`config.mk`:
```
export PLATFORM = ihp-sg13g2
export DESIGN_NAME = sar_adc_ctrl
export DESIGN_NICKNAME = d
export VERILOG_FILES = /design/src/rtl/sar_adc_ctrl.sv
export SDC_FILE = /design/constraint.sdc
export NUM_CORES = 1
export LEC_CHECK = 0
export BUFFER_PORTS_ARGS = -buffer_cell sg13g2_buf_2
export CORE_UTILIZATION = 55
export CTS_CLUSTER_SIZE = 4
export DETAILED_ROUTE_END_ITERATION = 16
export HOLD_SLACK_MARGIN = 0.15
export PLACE_DENSITY = 0.85
export SKIP_CTS_REPAIR_TIMING = 1
export SYNTH_ARGS = -nofsm -noshare
export SYNTH_HDL_FRONTEND = slang
export SYNTH_SLANG_ARGS = --single-unit
```
`constraint.sdc`:
```
create_clock -name clk -period 2.65 [get_ports clk]
set_clock_uncertainty 0.1 [all_clocks]
set_input_delay 0.6625 -clock clk [delete_from_list [all_inputs] [get_ports clk]]
set_output_delay 0.6625 -clock clk [all_outputs]
set_load 0.01 [all_outputs]
```
`src/rtl/sar_adc_ctrl.sv`:
```
// Successive-approximation ADC controller: sample/hold, DAC trial codes, comparator
// strobe, 2-flop synchronized decision capture, MSB-first binary search.
module sar_adc_ctrl #(
  parameter int unsigned WIDTH         = 8,
  parameter int unsigned SAMPLE_CYCLES = 2,
  parameter int unsigned SETTLE_CYCLES = 2
) (
  input  logic             clk,
  input  logic             rst_n,
  input  logic             start,
  input  logic             cmp_in,
  output logic             sample,
  output logic             cmp_latch,
  output logic [WIDTH-1:0] dac_code,
  output logic             busy,
  output logic             done,
  output logic [WIDTH-1:0] result
);

  // WAIT needs a 2-cycle count, so the counter covers at least 0..1
  localparam int unsigned CNT_MAX =
    (SAMPLE_CYCLES > SETTLE_CYCLES) ? ((SAMPLE_CYCLES > 2) ? SAMPLE_CYCLES : 2)
                                    : ((SETTLE_CYCLES > 2) ? SETTLE_CYCLES : 2);
  localparam int unsigned CNT_W = $clog2(CNT_MAX);
  localparam int unsigned IDX_W = $clog2(WIDTH);

  typedef enum logic [2:0] {
    S_IDLE   = 3'd0,
    S_SAMPLE = 3'd1,
    S_SETTLE = 3'd2,
    S_STROBE = 3'd3,
    S_WAIT   = 3'd4,
    S_DONE   = 3'd5
  } state_t;

  state_t           r_state;
  logic [CNT_W-1:0] r_cnt;
  logic [IDX_W-1:0] r_idx;
  logic             r_cmp_s1;
  logic             r_cmp_s2;
  logic             r_sample;
  logic             r_cmp_latch;
  logic [WIDTH-1:0] r_dac_code;
  logic             r_busy;
  logic             r_done;
  logic [WIDTH-1:0] r_result;
  logic [WIDTH-1:0] w_dac_next;

  // Resolve the current bit from the synchronized decision and arm the next one
  always_comb begin
    w_dac_next = r_dac_code;
    if (!r_cmp_s2) w_dac_next[r_idx] = 1'b0;
    if (r_idx != '0) w_dac_next[r_idx - IDX_W'(1)] = 1'b1;
  end

  always_ff @(posedge clk or negedge rst_n) begin
    if (!rst_n) begin
      r_state     <= S_IDLE;
      r_cnt       <= '0;
      r_idx       <= IDX_W'(WIDTH - 1);
      r_cmp_s1    <= 1'b0;
      r_cmp_s2    <= 1'b0;
      r_sample    <= 1'b0;
      r_cmp_latch <= 1'b0;
      r_dac_code  <= '0;
      r_busy      <= 1'b0;
      r_done      <= 1'b0;
      r_result    <= '0;
    end else begin
      r_cmp_s1    <= cmp_in;
      r_cmp_s2    <= r_cmp_s1;
      r_cmp_latch <= 1'b0;
      r_done      <= 1'b0;
      case (r_state)
        S_IDLE: begin
          r_dac_code <= '0;
          if (start) begin
            r_state  <= S_SAMPLE;
            r_sample <= 1'b1;
            r_busy   <= 1'b1;
            r_cnt    <= '0;
          end
        end
        S_SAMPLE: begin
          if (r_cnt == CNT_W'(SAMPLE_CYCLES - 1)) begin
            r_state    <= S_SETTLE;
            r_sample   <= 1'b0;
            r_cnt      <= '0;
            r_idx      <= IDX_W'(WIDTH - 1);
            r_dac_code <= {1'b1, {(WIDTH-1){1'b0}}};
          end else begin
            r_cnt <= r_cnt + CNT_W'(1);
          end
        end
        S_SETTLE: begin
          if (r_cnt == CNT_W'(SETTLE_CYCLES - 1)) begin
            r_state     <= S_STROBE;
            r_cmp_latch <= 1'b1;
            r_cnt       <= '0;
          end else begin
            r_cnt <= r_cnt + CNT_W'(1);
          end
        end
        S_STROBE: begin
          r_state <= S_WAIT;
          r_cnt   <= '0;
        end
        S_WAIT: begin
          if (r_cnt == CNT_W'(1)) begin
            r_dac_code <= w_dac_next;
            r_cnt      <= '0;
            if (r_idx == '0) begin
              r_state  <= S_DONE;
              r_result <= w_dac_next;
              r_done   <= 1'b1;
            end else begin
              r_state <= S_SETTLE;
              r_idx   <= r_idx - IDX_W'(1);
            end
          end else begin
            r_cnt <= r_cnt + CNT_W'(1);
          end
        end
        S_DONE: begin
          r_state    <= S_IDLE;
          r_busy     <= 1'b0;
          r_dac_code <= '0;
        end
        default: begin
          r_state    <= S_IDLE;
          r_sample   <= 1'b0;
          r_busy     <= 1'b0;
          r_dac_code <= '0;
        end
      endcase
    end
  end

  assign sample    = r_sample;
  assign cmp_latch = r_cmp_latch;
  assign dac_code  = r_dac_code;
  assign busy      = r_busy;
  assign done      = r_done;
  assign result    = r_result;

endmodule

```
`ihp-sg13g2_excerpts/config.mk`:
```
# Some lines of ihp-sg13g2/config.mk
# The design's config.mk overrides what is set with ?=.
export DONT_USE_CELLS += \
sg13g2_lgcp_1 \
sg13g2_sighold \
sg13g2_slgcp_1 \
sg13g2_dfrbp_2
export IO_PLACER_V ?= Metal2
export IO_PLACER_H ?= Metal3
export CORE_MARGIN ?= 17.5
export PLACE_DENSITY ?= 0.65
export MIN_ROUTING_LAYER    ?= Metal2
export MAX_ROUTING_LAYER    ?= Metal5
```
`ihp-sg13g2_excerpts/tech.lef`:
```
# Some lines of ihp-sg13g2/lef/sg13g2_tech.lef
LAYER Metal2
  TYPE ROUTING ;
  DIRECTION VERTICAL ;
  PITCH 0.48 ;
  WIDTH 0.20 ;
END Metal2
LAYER Metal3
  TYPE ROUTING ;
  DIRECTION HORIZONTAL ;
  PITCH 0.42 ;
  WIDTH 0.20 ;
END Metal3
LAYER Metal4
  TYPE ROUTING ;
  DIRECTION VERTICAL ;
  PITCH 0.48 ;
  WIDTH 0.20 ;
END Metal4
LAYER Metal5
  TYPE ROUTING ;
  DIRECTION HORIZONTAL ;
  PITCH 0.42 ;
  WIDTH 0.20 ;
END Metal5
# Some lines of ihp-sg13g2/lef/sg13g2_stdcell.lef
SITE CoreSite
  CLASS CORE ;
  SIZE 0.48 BY 3.78 ;
END CoreSite
```
`ihp-sg13g2_excerpts/setRC.tcl`:
```
# Some lines of ihp-sg13g2/setRC.tcl
# Resistance in kohm and capacitance in pF, per um of wire. Final timing uses extracted values instead.
set_layer_rc -layer Metal2 -resistance 2.53519E-03 -capacitance 1.69121E-04
set_layer_rc -layer Metal3 -resistance 1.54329E-03 -capacitance 1.82832E-04
set_layer_rc -layer Metal4 -resistance 6.31424E-04 -capacitance 1.66454E-04
set_layer_rc -layer Metal5 -resistance 6.84051E-04 -capacitance 8.57431E-05
set_wire_rc -signal -resistance 2.07259E-03 -capacitance 1.73072E-04
set_wire_rc -clock -resistance 2.48603E-03 -capacitance 1.44812E-04
```
`ihp-sg13g2_excerpts/cells.lib`:
```
/* Excerpt of the cell library that the flow read, with its values unchanged. Cells: for some kinds
   of gate, the type with the most instances after synthesis (run 1). It also covers part of the
   worst setup path after layout (run 1). Delay tables are given for some arcs of that path, cut to
   the rows and columns near its slews and loads. Where several tables fit an arc's edges, the
   slowest sets its delay; tables that set no delay on this path are left out. Further tables are
   examples, with their first few index points only. Other cells, attributes and tables are omitted.
   */
/* ihp-sg13g2/lib/sg13g2_stdcell_typ_1p20V_25C.lib */
library (sg13g2_stdcell_typ_1p20V_25C) {
  delay_model : table_lookup;
  capacitive_load_unit (1,pf);
  leakage_power_unit : "1pW";
  time_unit : "1ns";
  voltage_unit : "1V";
  nom_temperature : 25;
  nom_voltage : 1.2;
  operating_conditions (sg13g2_stdcell_typ_1p20V_25C) {
    process : 1;
    temperature : 25;
    voltage : 1.2;
  }
  lu_table_template (TIMING_DELAY_7x7ds1) {
    variable_1 : input_net_transition;
    variable_2 : total_output_net_capacitance;
  }
  power_lut_template (passive_POWER_7x1ds1) {
    variable_1 : input_transition_time;
  }
  cell (sg13g2_a21oi_1) {
    area : 9.072;
    cell_leakage_power : 114.477;
    pin (Y) {
      direction : "output";
      function : "!((A1*A2)+B1)";
    }
    pin (A1) {
      direction : "input";
      capacitance : 0.00301392;
    }
    pin (A2) {
      direction : "input";
      capacitance : 0.00304949;
    }
    pin (B1) {
      direction : "input";
      capacitance : 0.00287829;
    }
  }
  cell (sg13g2_buf_1) {
    area : 7.2576;
    pin (X) {
      direction : "output";
      function : "A";
      timing () {
        related_pin : "A";
        timing_sense : positive_unate;
        timing_type : combinational;
        cell_rise (TIMING_DELAY_7x7ds1) {
          index_1 ("0.174, 0.3294");
          index_2 ("0.0234, 0.039");
          values ( \
            "0.170779, 0.214343", \
            "0.202704, 0.246186" \
          );
        }
      }
    }
    pin (A) {
      direction : "input";
      capacitance : 0.00226339;
    }
  }
  cell (sg13g2_dfrbpq_1) {
    area : 48.9888;
    cell_leakage_power : 510.516;
    pin (Q) {
      direction : "output";
      function : "IQ";
      timing () {
        related_pin : "CLK";
        timing_sense : non_unate;
        timing_type : rising_edge;
        cell_rise (TIMING_DELAY_7x7ds1) {
          index_1 ("0.0186, 0.0966, 0.174");
          index_2 ("0.001, 0.0234, 0.039");
          values ( \
            "0.156312, 0.221556, 0.264872", \
            "0.193883, 0.259702, 0.303134", \
            "0.219552, 0.28525, 0.328671" \
          );
        }
      }
    }
    pin (CLK) {
      direction : "input";
      capacitance : 0.00276968;
      internal_power () {
        rise_power (passive_POWER_7x1ds1) {
          index_1 ("0.0186, 0.0966, 0.174");
          values ( \
            "0.0110468, 0.0106605, 0.0106869" \
          );
        }
      }
    }
    pin (D) {
      direction : "input";
      capacitance : 0.00141962;
    }
    pin (RESET_B) {
      direction : "input";
      capacitance : 0.00508666;
    }
    ff (IQ,IQN) {
      clear : "RESET_B'";
      clocked_on : "CLK";
      next_state : "D";
    }
  }
  cell (sg13g2_mux2_1) {
    area : 18.144;
    pin (X) {
      direction : "output";
      function : "(!S*A0)+(S*A1)";
      timing () {
        related_pin : "S";
        timing_sense : negative_unate;
        timing_type : combinational;
        when : "(A0 * !A1)";
        cell_fall (TIMING_DELAY_7x7ds1) {
          index_1 ("0.0186, 0.0966, 0.174, 0.3294");
          index_2 ("0.001, 0.0234, 0.039");
          values ( \
            "0.138607, 0.204684, 0.240811", \
            "0.171992, 0.237997, 0.274246", \
            "0.193266, 0.259153, 0.295551", \
            "0.223782, 0.289763, 0.326061" \
          );
        }
      }
    }
    pin (A0) {
      direction : "input";
      capacitance : 0.00278055;
    }
    pin (A1) {
      direction : "input";
      capacitance : 0.00288461;
    }
    pin (S) {
      direction : "input";
      capacitance : 0.00505031;
    }
  }
  cell (sg13g2_nand3_1) {
    area : 9.072;
    pin (Y) {
      direction : "output";
      function : "!(A*B*C)";
      timing () {
        related_pin : "A";
        timing_sense : negative_unate;
        timing_type : combinational;
        cell_fall (TIMING_DELAY_7x7ds1) {
          index_1 ("0.0966, 0.174");
          index_2 ("0.001, 0.0234, 0.039, 0.0648");
          values ( \
            "0.0694206, 0.217081, 0.310674, 0.464647", \
            "0.0856332, 0.252329, 0.347774, 0.502035" \
          );
        }
      }
    }
    pin (A) {
      direction : "input";
      capacitance : 0.00287977;
    }
    pin (B) {
      direction : "input";
      capacitance : 0.00300949;
    }
    pin (C) {
      direction : "input";
      capacitance : 0.00297917;
    }
  }
  cell (sg13g2_nor2_1) {
    area : 7.2576;
    cell_leakage_power : 82.9235;
    pin (Y) {
      direction : "output";
      function : "!(A+B)";
    }
    pin (A) {
      direction : "input";
      capacitance : 0.00304068;
    }
    pin (B) {
      direction : "input";
      capacitance : 0.00291906;
    }
  }
  cell (sg13g2_nor3_2) {
    area : 16.3296;
    pin (Y) {
      direction : "output";
      function : "!(A+B+C)";
      timing () {
        related_pin : "C";
        timing_sense : negative_unate;
        timing_type : combinational;
        cell_rise (TIMING_DELAY_7x7ds1) {
          index_1 ("0.0966, 0.174, 0.3294, 0.6408");
          index_2 ("0.001, 0.0468, 0.078");
          values ( \
            "0.0695274, 0.282839, 0.420789", \
            "0.0837911, 0.313448, 0.451341", \
            "0.103388, 0.372808, 0.514885", \
            "0.131708, 0.469908, 0.631673" \
          );
        }
      }
    }
    pin (A) {
      direction : "input";
      capacitance : 0.00575969;
    }
    pin (B) {
      direction : "input";
      capacitance : 0.0057518;
    }
    pin (C) {
      direction : "input";
      capacitance : 0.00557185;
    }
  }
  cell (sg13g2_o21ai_1) {
    area : 9.072;
    cell_leakage_power : 126.64;
    pin (Y) {
      direction : "output";
      function : "!((A1+A2)*B1)";
    }
    pin (A1) {
      direction : "input";
      capacitance : 0.00337155;
    }
    pin (A2) {
      direction : "input";
      capacitance : 0.0033406;
    }
    pin (B1) {
      direction : "input";
      capacitance : 0.00320963;
    }
  }
}
```
=== Word-level counts from Yosys, hierarchy flattened ===
Cells that the tools add are included.
W data, S select, Z words.

* Output and inout port bits: 20
* Register bits: 29
* Input port bits: 4
* Word-level logic and storage cells: 82

* Add/sub/neg operators: 2
* Muxes and demuxes: 31
* $lt $le $gt $ge: 4
* Equality and inequality tests: 10
* Reductions and logical operators: 18
* Bitwise gates (word level): 6

{| class="wikitable"
|+ Operators with widths
! cell !! count
|-
| $mux W8 || 4
|-
| $mux W3 || 8
|-
| $pmux W8 S3 || 1
|-
| $pmux W3 S5 || 1
|-
| $mux W1 || 11
|-
| $ne A2 B2 Y1 const B || 5
|-
| $reduce_and A3 Y1 || 3
|-
| $and A8 B8 Y8 || 1
|-
| $lt A3 B4 Y1 const B || 2
|-
| $not A8 Y8 || 1
|-
| $or A8 B8 Y8 || 1
|-
| $reduce_and A4 Y1 || 2
|-
| $reduce_or A4 Y1 || 2
|-
| $demux W1 S3 || 2
|-
| $eq A3 B2 Y1 const B || 2
|-
| $eq A3 B3 Y1 const B || 2
|-
| $ge A3 B1 Y1 const B || 2
|-
| $logic_not A3 Y1 || 2
|-
| $pmux W1 S3 || 2
|-
| $pmux W3 S2 || 1
|-
| $reduce_bool A3 Y1 || 2
|-
| $reduce_and A2 Y1 || 2
|-
| $eq A3 B1 Y1 const B || 1
|-
| $not A1 Y1 || 3
|-
| other kinds (7) || 8
|}

=== Logic depth before layout (Yosys ltp) ===
Gate-level depths: netlist (run 1).

* Word-level depth: 11
* Depth in mapped cells: 6
* Gate-level depth less buffers: 4

=== Worst setup path after synthesis (run 1) ===
No wires, ideal clock.

* Kind: input to register
* Start point: in start
* End point: reg r_state[0]
* Arrival time: 930 ps
* Setup slack: 1499 ps
* Data required time: 2429 ps
* Library setup time: 121 ps
* Path buffers: 0
* Cell stages on the path: 4
* Cell sequence: nand2b_1 -> o21ai_1 -> a221oi_1 -> inv_1

* Longest elaborated chain between the ends: 2

{| class="wikitable"
|+ RTL lines
! what !! RTL line !! RTL
|-
| start: declaration || 10 || <nowiki>input logic start,</nowiki>
|-
| $ne A2 B2 Y1 (no line) || - ||
|-
| $reduce_and A4 Y1 (no line) || - ||
|-
| end signal: assignment || 58 || <nowiki>r_state <= S_IDLE;</nowiki>
|-
| end signal: assignment || 78 || <nowiki>r_state <= S_SAMPLE;</nowiki>
|-
| end signal: assignment || 86 || <nowiki>r_state <= S_SETTLE;</nowiki>
|-
| end: declaration || 36 || <nowiki>state_t r_state;</nowiki>
|}

Every way passes these cells.
A chain may end at the register's enable or synchronous reset.

=== Worst setup path in the final report (run 1) ===
* Start point: reg r_idx[0]
* End point: reg r_result[4] (netlist: result[4])

* Longest elaborated chain between the ends: 9
* Elaborated cells between the ends (all ways): 19
* Those cells by class: 1 x add/sub; 4 x order compare; 6 x mux; 3 x bitwise; 5 x reduce/logical

{| class="wikitable"
|+ RTL lines
! what !! RTL line !! RTL
|-
| start: declaration || 38 || <nowiki>logic [IDX_W-1:0] r_idx;</nowiki>
|-
| start signal: assignment || 60 || <nowiki>r_idx <= IDX_W'(WIDTH - 1);</nowiki>
|-
| start signal: assignment || 89 || <nowiki>r_idx <= IDX_W'(WIDTH - 1);</nowiki>
|-
| start signal: assignment || 118 || <nowiki>r_idx <= r_idx - IDX_W'(1);</nowiki>
|-
| branches (longest 9 deep; another with $lt A3 B4 Y1) || - ||
|-
| end signal: assignment || 114 || <nowiki>r_result <= w_dac_next;</nowiki>
|-
| end: declaration || 46 || <nowiki>logic [WIDTH-1:0] r_result;</nowiki>
|}

Several ways; the timed one is not identified.

=== Use of the excerpt's cells after synthesis (run 1) ===
{| class="wikitable"
|+ Instances and area
! cell type !! count !! total area (um^2)
|-
| dfrbpq_1 || 29 || 1420.7
|-
| o21ai_1 || 16 || 145.2
|-
| a21oi_1 || 15 || 136.1
|-
| nor2_1 || 12 || 87.1
|-
| mux2_1 || 5 || 90.7
|-
| nand3_1 || 5 || 45.4
|-
| nor3_2 || 2 || 32.7
|-
| buf_1 || 2 || 14.5
|-
| other types (16) || 67 || 687.5
|-
| all cells || 153 || 2659.7
|}

=== Slew, load and delay along the final worst setup path (run 1) ===
With extracted wires. A load is pins plus wire; the timer also models wire resistance, so a delay can differ from the table's value at that load.

* Kind: register to register
* Clock arrival at the launching flip-flop: 0.2458 ns

{| class="wikitable"
|+ Arcs
! cell type !! pins !! transitions !! wire delay to the input (ns) !! input transition (ns) !! load (pF) !! cell delay (ns)
|-
| dfrbpq_1 || CLK->Q || rise->rise || 0.0000 || 0.0632 || 0.0329 || 0.2695
|-
| nand3_1 || A->Y || rise->fall || 0.0006 || 0.1388 || 0.0251 || 0.2466
|-
| nor3_2 || C->Y || fall->rise || 0.0002 || 0.2296 || 0.0221 || 0.2030
|-
| buf_1 || A->X || rise->rise || 0.0003 || 0.1909 || 0.0383 || 0.2156
|-
| mux2_1 || S->X || rise->fall || 0.0006 || 0.1619 || 0.0020 || 0.1929
|}

* Arrival time: 1.3750 ns
* Data required time: 2.6689 ns
* Setup slack: 1.2938 ns

==> results.yml, run 1 <==
yosys:
  yosys_warnings: 1
  synth_seq_cells: 29
  seq_area_frac_synth_pct: 53.4
  syn_area_sq_mm: 0.00266
  syn_area_per_cell_sq_um: 17.4
  synthCells: 153
  synthDistinctLibCells: 24
  synth_nets: 157
pwr:
  power.total_mw: 1.15
  powerDensity_mw_per_mm2: 389
  p_leak_nw: 124
  vdd_drop_max_mv: 3.44
sta:
  maxSlewHeadroom_pct: 90.8
  layout_min_cycle_time_ns: 1.36
  finalHoldViolations: 0
  fmax_mhz: 737
  drv_slew: 0
  setup_violations: 0
  tns_ns: 0
  post-route-period-util_pct: 51.2
  tightest_slew_ns: 0.230
  grt_setup_unrepaired: "false"
  drv_fanout: 0
  fin_ws_ns: 1.29
grt:
  gr-total-overflow: 0
  grt_pass1_wl_um: 7730
  grt_max_degree: 9
  antenna_found_initial: 0
  grt_usage_pct: 6.74
  first_global_vias: 1189
clocking:
  path_clk_slew_ns: 0.06
  cts_made_buffers: 9
  h-tree-depth: 3
  cts_buffer_depth: 2
  clock-root-buffer: "buf_2"
  clk_latency_ns: 0.25
  cts_tree: "done"
  cts_sinks: 29
place:
  dpl_cell_area_sq_mm: 0.00284
  portBuffers: 23
  place_inst: 181
  dp_worst_setup_slack_ns: 1.17
  finalWeightedCongestion: 0.475
  hpwlAfterDp_um: 3540
die:
  core_sq_mm: 0.00470
  start_util_pct: 56.6
  ioPinCount: 24
  core.rowCount: 18
  die_w_um: 105
  dieArea_sq_mm: 0.0109
  dieHeight_um: 105
  taps: 0
detailed_routing:
  viasPerCell: 6.24
  drt-pass1-iter-count: 4
  drt_iter0_markers: 157
  drc: 0
  wl_um: 4570
  dr_total_vias: 1211
  wl_per_cell_um: 23.6
  postRouteAntennaNets: 0
critical_path:
  cp-start-kind: "flip-flop"
  path_class: "flip-flop to flip-flop"
  ff2ff_setup_slack_ns: 1.29
  r2r_cells: 4
  worst_setup_path_end_kind: "flip-flop"
  slowest_delay_ns: 0.27
  cp_cell_sequence: "nand3_1 -> nor3_2 -> buf_1 -> mux2_1"
  critPathArrivalTime_ns: 1.38
  critPathSlowestCell: "dfrbpq_1"
  cp_max_fo: 8
  required_ns: 2.67
cells_and_area:
  layout.nets: 197
  final_cells: 194
  final_area_sq_mm: 0.00295
  drive_gt1_share_pct: 18.6
  num_antenna_cells: 0
  syn_to_final_growth_pct: 10.9
run:
  drv_cap: 0
min_path:
  hold_class: "flip-flop to flip-flop"
  min_path_cells: 2
outcome:
  status: "finished, final reports clean"
sequential cells by signal (all words and copies together) (netlist names), 3 cells and up:
register,cells
result,8
r_idx,3
r_state,3
dac_code,8
final timing paths:
check,startpoint,end
worst max-delay path,r_idx[0]$_DFFE_PN1P_,result[4]$_DFFE_PN0P_
worst min-delay path,result[6]$_DFFE_PN0P_,result[6]$_DFFE_PN0P_
worst max register to register,r_idx[0]$_DFFE_PN1P_,result[4]$_DFFE_PN0P_
worst min register to register,result[6]$_DFFE_PN0P_,result[6]$_DFFE_PN0P_
max in group asynchronous,rst_n,dac_code[1]$_DFFE_PN0P_
min in group asynchronous,rst_n,sample$_DFFE_PN0P_
cell type report:
cell class,count,area (sq um)
Clock buffer,9,81.6
Clock inverter,3,16.3
Fill cell,243,1750
Inverter,8,43.5
Multi-Input combinational cell,108,1070
Sequential cell,29,1420
Timing Repair Buffer,37,319
placed cells by master, fill, tap and decap left out, drive strengths merged:
master / count
nand3: 5
a22oi: 5
a21oi: 15
buf: 45
inv: 11
dfrbpq: 29
nand4: 1
mux2: 6
a221oi: 2
nand2b: 11
dlygate4sd3: 1
nand2: 11
nor2b: 7
nand3b: 2
a21o: 6
or2: 3
nor2: 12
or3: 2
nor3: 4
o21ai: 16
synth_stat cells:
master / number / area [sq um]
a221oi_1: 2 / 29.0
nand2_1: 11 / 79.8
or3_1: 1 / 12.7
mux2_1: 5 / 90.7
buf_8: 4 / 94.3
buf_2: 2 / 18.1
nor2b_1: 7 / 63.5
dfrbpq_1: 29 / 1420
buf_1: 2 / 14.5
a21oi_1: 15 / 136
a21o_1: 6 / 76.2
nand3_1: 5 / 45.4
or3_2: 1 / 14.5
or2_1: 3 / 27.2
a22oi_1: 5 / 54.2
inv_1: 8 / 43.5
nor3_1: 2 / 18.1
nand3b_1: 2 / 25.4
mux2_2: 1 / 20.0
o21ai_1: 16 / 145
nand4_1: 1 / 10.9
nor3_2: 2 / 32.7
nor2_1: 12 / 87.1
nand2b_1: 11 / 99.8
per-layer routing:
metal	global-route usage (%)	wire length [um]	vias to the layer above
Metal2	19.2	2420	535
Metal5	0	0	-
Metal3	9.06	1940	48
Metal1	-	-	628
Metal4	0.0451	207	0
per-stage QoR:
| step | util (%) | hold WS [ns] |
|---|---|---|
| finish | 62.7 | 0.211 |
| global route | 62.7 | 0.233 |
| CTS | 62.4 | 0.101 |
| detailed placement | 60.3 | 0.0842 |
| global placement | 60.3 | 0.0851 |
| floorplan | - | 0.0836 |
cells by family after synthesis:
logic type,after synthesis,synth area share [%]
AND/OR/NAND/NOR,58,19.4
AO/OA/AOI/OAI,44,16.6
flip-flops,29,53.4
buffers and inverters,16,6.41
multiplexers,6,4.16
where the power goes:
| group | switching (mW) | total, mW | internal [mW] |
|---|---|---|---|
| combinational | 0.174 | 0.286 | 0.112 |
| sequential | 0.0325 | 0.693 | 0.660 |
| clock | 0.0992 | 0.169 | 0.0696 |
| total | 0.306 | 1.15 | 0.841 |
critical path: cells and delay by family (launching register included):
family | cells | cell delay [ns]
and+or+nand+nor | 2 | 0.45
buffers and inverters | 1 | 0.22
DFF | 1 | 0.27
muxes | 1 | 0.19
No activity file was read; power rests on OpenSTA's default activity.
==> run 2, diff against run 1 <==
==> constraint.sdc (replaced) <==
create_clock -name clk -period 1.3 [get_ports clk]
set_clock_uncertainty 0.1 [all_clocks]
set_input_delay 0.325 -clock clk [delete_from_list [all_inputs] [get_ports clk]]
set_output_delay 0.325 -clock clk [all_outputs]
set_load 0.01 [all_outputs]
==> results.yml, run 2 (synthesis results as in run 1) <==
outcome:
  status: "finished, final reports clean"
cells_and_area:
  final_cell_mix: "32 x buf_2, 29 x dfrbpq_1, 18 x buf_1"
  final_cells: 200
  layout.nets: 203
  drive_gt1_share_pct: 18.0
  final_common_cell: "buf_2"
  num_antenna_cells: 0
  syn_to_final_growth_pct: 12.9
  utilization_pct: 63.9
  final_area_sq_mm: 0.00300
place:
  hpwlAfterDp_um: 3640
  finalWeightedCongestion: 0.468
  portBuffers: 23
  place_inst: 186
  dpl_cell_area_sq_mm: 0.00287
detailed_routing:
  drt-pass1-iter-count: 4
  metal4_length_um: 415
  drt_iter0_markers: 222
  viasPerCell: 6.55
  top_layer: "Metal4"
  wl_um: 4810
  wl_metal2_um: 2420
  postRouteAntennaNets: 0
  wl_per_cell_um: 24.0
  drc: 0
  wl_metal3_um: 1980
  dr_total_vias: 1309
grt:
  grt_max_degree: 9
  gr-total-overflow: 0
  first_global_vias: 1211
  antenna_found_initial: 0
  grt_pass1_wl_um: 7830
  grt_usage_pct: 6.85
sta:
  fmax_mhz: 856
  tightest_slew_ns: 0.236
  drv_slew: 0
  grt_setup_unrepaired: "false"
  layout_min_cycle_time_ns: 1.17
  finalHoldViolations: 0
  post-route-period-util_pct: 89.8
  drv_fanout: 0
  setup_violations: 0
  tns_ns: 0
  maxSlewHeadroom_pct: 90.6
clocking:
  cts_sinks: 29
  cts_made_buffers: 9
  clk_latency_ns: 0.24
  h-tree-depth: 3
  cts_buffer_depth: 2
  clock-root-buffer: "buf_2"
  cts_tree: "done"
  path_clk_slew_ns: 0.06
critical_path:
  r2r_cells: 5
  slowest_delay_ns: 0.26
  critPathSlowestCell: "dfrbpq_1"
  worst_setup_path_end_kind: "flip-flop"
  path_class: "flip-flop to flip-flop"
  required_ns: 1.32
  critPathArrivalTime_ns: 1.19
  cp_cell_sequence: "buf_1 -> nor2b_1 -> nand2_1 -> o21ai_1 -> a21o_1"
  cp_max_fo: 8
  cp-start-kind: "flip-flop"
die:
  core_sq_mm: 0.00470
  start_util_pct: 56.6
  dieArea_sq_mm: 0.0109
  dieHeight_um: 105
  die_w_um: 105
  taps: 0
  ioPinCount: 24
  core.rowCount: 18
run:
  drv_cap: 0
pwr:
  powerDensity_mw_per_mm2: 785
  power.total_mw: 2.36
  p_leak_nw: 121
  vdd_drop_max_mv: 5.76
min_path:
  min_path_cells: 2
  hold_class: "flip-flop to flip-flop"
run 2: layout make-up:
| class | count | area (sq um) |
|---|---|---|
| fill | 243 | 1700 |
| sequential | 29 | 1420 |
| multi-input combinational | 108 | 1070 |
| timing repair buffer | 43 | 372 |
| clock buffer | 9 | 81.6 |
| inverter | 8 | 43.5 |
| clock inverter | 3 | 16.3 |
run 2: routing by layer:
| metal | global-route usage (%) | vias to the layer above |
|---|---|---|
| Metal5 | 0 | - |
| Metal4 | 0.361 | 0 |
| Metal3 | 9.83 | 74 |
| Metal2 | 18.4 | 589 |
| Metal1 | - | 646 |
run 2: power by group:
part,internal [mW],total [mW],switching (mW)
combinational,0.234,0.582,0.348
clock,0.142,0.350,0.208
sequential,1.35,1.42,0.0792
total,1.72,2.36,0.635
run 2: worst paths after layout:
kind | slack, ns | start | to
max | 0.13 | r_cnt$_DFFE_PN0P_ | dac_code[0]$_DFFE_PN0P_
min | 0.21 | dac_code[5]$_DFFE_PN0P_ | dac_code[5]$_DFFE_PN0P_
max reg2reg | 0.13 | r_cnt$_DFFE_PN0P_ | dac_code[0]$_DFFE_PN0P_
min reg2reg | 0.21 | dac_code[5]$_DFFE_PN0P_ | dac_code[5]$_DFFE_PN0P_
max in group asynchronous | 0.58 | rst_n | result[4]$_DFFE_PN0P_
min in group asynchronous | 0.23 | rst_n | r_cmp_s1$_DFF_PN0_
run 2: per-stage QoR:
step / worst slack (ns) / hold slack [ns]
after global routing: 0.0502 / 0.215
after CTS: 0.141 / 0.0655
after global placement: 0.205 / 0.0847
after floorplan: 0.274 / 0.0836
final: 0.132 / 0.214
after detailed placement: 0.167 / 0.0866
run 2: critical path: cells and delay by family (launching register included):
kind / cells / cell delay (ns)
simple gates: 2 / 0.30
flops: 1 / 0.26
compound gates: 2 / 0.23
buf+inv: 1 / 0.16
==> run 3, diff against run 2 <==
--- a/config.mk
+++ b/config.mk
@@ -5,12 +5,12 @@
 export SDC_FILE = /design/constraint.sdc
 export NUM_CORES = 1
 export LEC_CHECK = 0
-export BUFFER_PORTS_ARGS = -buffer_cell sg13g2_buf_2
 export CORE_UTILIZATION = 55
 export CTS_CLUSTER_SIZE = 4
 export DETAILED_ROUTE_END_ITERATION = 16
+export DONT_BUFFER_PORTS = 1
 export HOLD_SLACK_MARGIN = 0.15
-export PLACE_DENSITY = 0.85
+export PLACE_DENSITY = 0.8
 export SKIP_CTS_REPAIR_TIMING = 1
 export SYNTH_ARGS = -nofsm -noshare
 export SYNTH_HDL_FRONTEND = slang
==> results.yml, run 3 (synthesis results as in run 1) <==
pwr:
  switching_share_pct: 26.3
  p_leak_nw: 133
  vdd_drop_max_mv: 5.46
  clkPwrFrac_pct: 14.5
  pwr-share-seq_pct: 61.6
  power.total_mw: 2.31
  powerDensity_mw_per_mm2: 831
  p_int_mw: 1.71
  p_sw_mw: 0.608
  combPwrFrac_pct: 23.9
detailed_routing:
  drc: 0
  wl_um: 4500
  drt-pass1-iter-count: 4
  metal4_length_um: 155
  wl_per_cell_um: 25.9
  wl_metal2_um: 2440
  drt_iter0_markers: 147
  viasPerCell: 6.87
  dr_total_vias: 1196
  wl_metal3_um: 1900
  postRouteAntennaNets: 0
cells_and_area:
  final_common_cell: "dfrbpq_1"
  drive_gt1_share_pct: 8.62
  layout.nets: 177
  fill_cells: 248
  utilization_pct: 59.2
  final_cell_mix: "29 x dfrbpq_1, 16 x o21ai_1, 15 x a21oi_1"
  syn_to_final_growth_pct: 4.71
  final_area_sq_mm: 0.00279
  num_antenna_cells: 0
clocking:
  clock-root-buffer: "buf_2"
  cts_made_buffers: 9
  cts_tree: "done"
  h-tree-depth: 3
  cts_buffer_depth: 2
  path_clk_slew_ns: 0.06
  cts_sinks: 29
  clk_latency_ns: 0.23
sta:
  tightest_slew_ns: 0.216
  drv_slew: 0
  post-route-period-util_pct: 89.0
  tns_ns: 0
  finalHoldViolations: 0
  drv_fanout: 0
  maxSlewHeadroom_pct: 91.4
  grt_setup_unrepaired: "false"
  layout_min_cycle_time_ns: 1.16
  fmax_mhz: 864
  setup_violations: 0
grt:
  grt_usage_pct: 6.20
  first_global_vias: 1142
  antenna_found_initial: 0
  gr-total-overflow: 0
  grt_max_degree: 30
  grt_pass1_wl_um: 7170
outcome:
  status: "finished, final reports clean"
critical_path:
  slowest_delay_ns: 0.24
  critPathSlowestCell: "dfrbpq_1"
  cp_cell_sequence: "buf_1 -> nand2b_1 -> a21oi_1 -> nand2b_1 -> a21o_1"
  required_ns: 1.31
  path_class: "flip-flop to flip-flop"
  cp_max_fo: 7
  path_common_cell: "nand2b_1"
  critPathArrivalTime_ns: 1.17
  cp-start-kind: "flip-flop"
  worst_setup_path_end_kind: "flip-flop"
place:
  portBuffers: 0
  dpl_cell_area_sq_mm: 0.00264
  hpwlAfterDp_um: 3350
  finalWeightedCongestion: 0.472
die:
  start_util_pct: 56.6
  dieHeight_um: 105
  ioPinCount: 24
  core.rowCount: 18
  core_sq_mm: 0.00470
  dieArea_sq_mm: 0.0109
  taps: 0
  die_w_um: 105
min_path:
  hold_class: "input pin to async pin"
run:
  drv_cap: 0
## run 3: cell count changes in the layout (fill, tap and decap cells not counted), sizes merged
cell | before | now
buf | 50 | 23
dlygate4sd3 | 2 | 3
## run 3: through the flow
stage	setup WS, ns	hold WS [ns]	instances
2_1_floorplan	0.274	0.0836	153
3_3_place_gp	0.178	0.0846	159
3_5_place_dp	0.163	0.0850	159
4_1_cts	0.150	0.00969	171
5_1_grt	0.0606	0.0559	174
6_report	0.143	0.0880	174
## run 3: area by class of cell
| cell class | instances | area (sq um) | area share (%) |
|---|---|---|---|
| clock buffers | 9 | 81.6 | 2.93 |
| clock inverters | 3 | 16.3 | 0.586 |
| inverters | 8 | 43.5 | 1.56 |
| multi-input cells | 108 | 1070 | 38.4 |
| flip-flops and latches | 29 | 1420 | 51.0 |
| repair buffers | 17 | 154 | 5.54 |
## run 3: path summary, 6_finish.rpt
path	from	end	slack [ns]	cells past startpoint
min	rst_n	dac_code[2]$_DFFE_PN0P_	0.09	0
min in group clk	start	busy$_DFFE_PN0P_	0.21	4
max	r_cnt$_DFFE_PN0P_	dac_code[3]$_DFFE_PN0P_	0.14	5
max in group asynchronous	rst_n	dac_code[5]$_DFFE_PN0P_	0.98	0
min reg2reg	result[6]$_DFFE_PN0P_	result[6]$_DFFE_PN0P_	0.24	2
max reg2reg	r_cnt$_DFFE_PN0P_	dac_code[3]$_DFFE_PN0P_	0.14	5
## run 3: metal layers
metal,track usage [%],part of all wire (%)
Metal4,0.0903,3.4
Metal2,16.5,54
Metal5,0,0
Metal3,9.19,42
## run 3: power groups by stage
stage | Combinational [mW] | Clock, mW | Sequential [mW]
floorplan | 0.449 | 0 | 1.41
global placement | 0.519 | 0 | 1.44
detailed placement | 0.534 | 0 | 1.44
CTS | 0.535 | 0.350 | 1.43
global route | 0.616 | 0.389 | 1.43
finish | 0.552 | 0.336 | 1.43
## run 3: worst max-delay path: cells and delay by family (launching register included)
family	cells	cell delay (ns)
compound gates	2	0.24
buf+inv	1	0.16
flops	1	0.24
simple gates	2	0.30
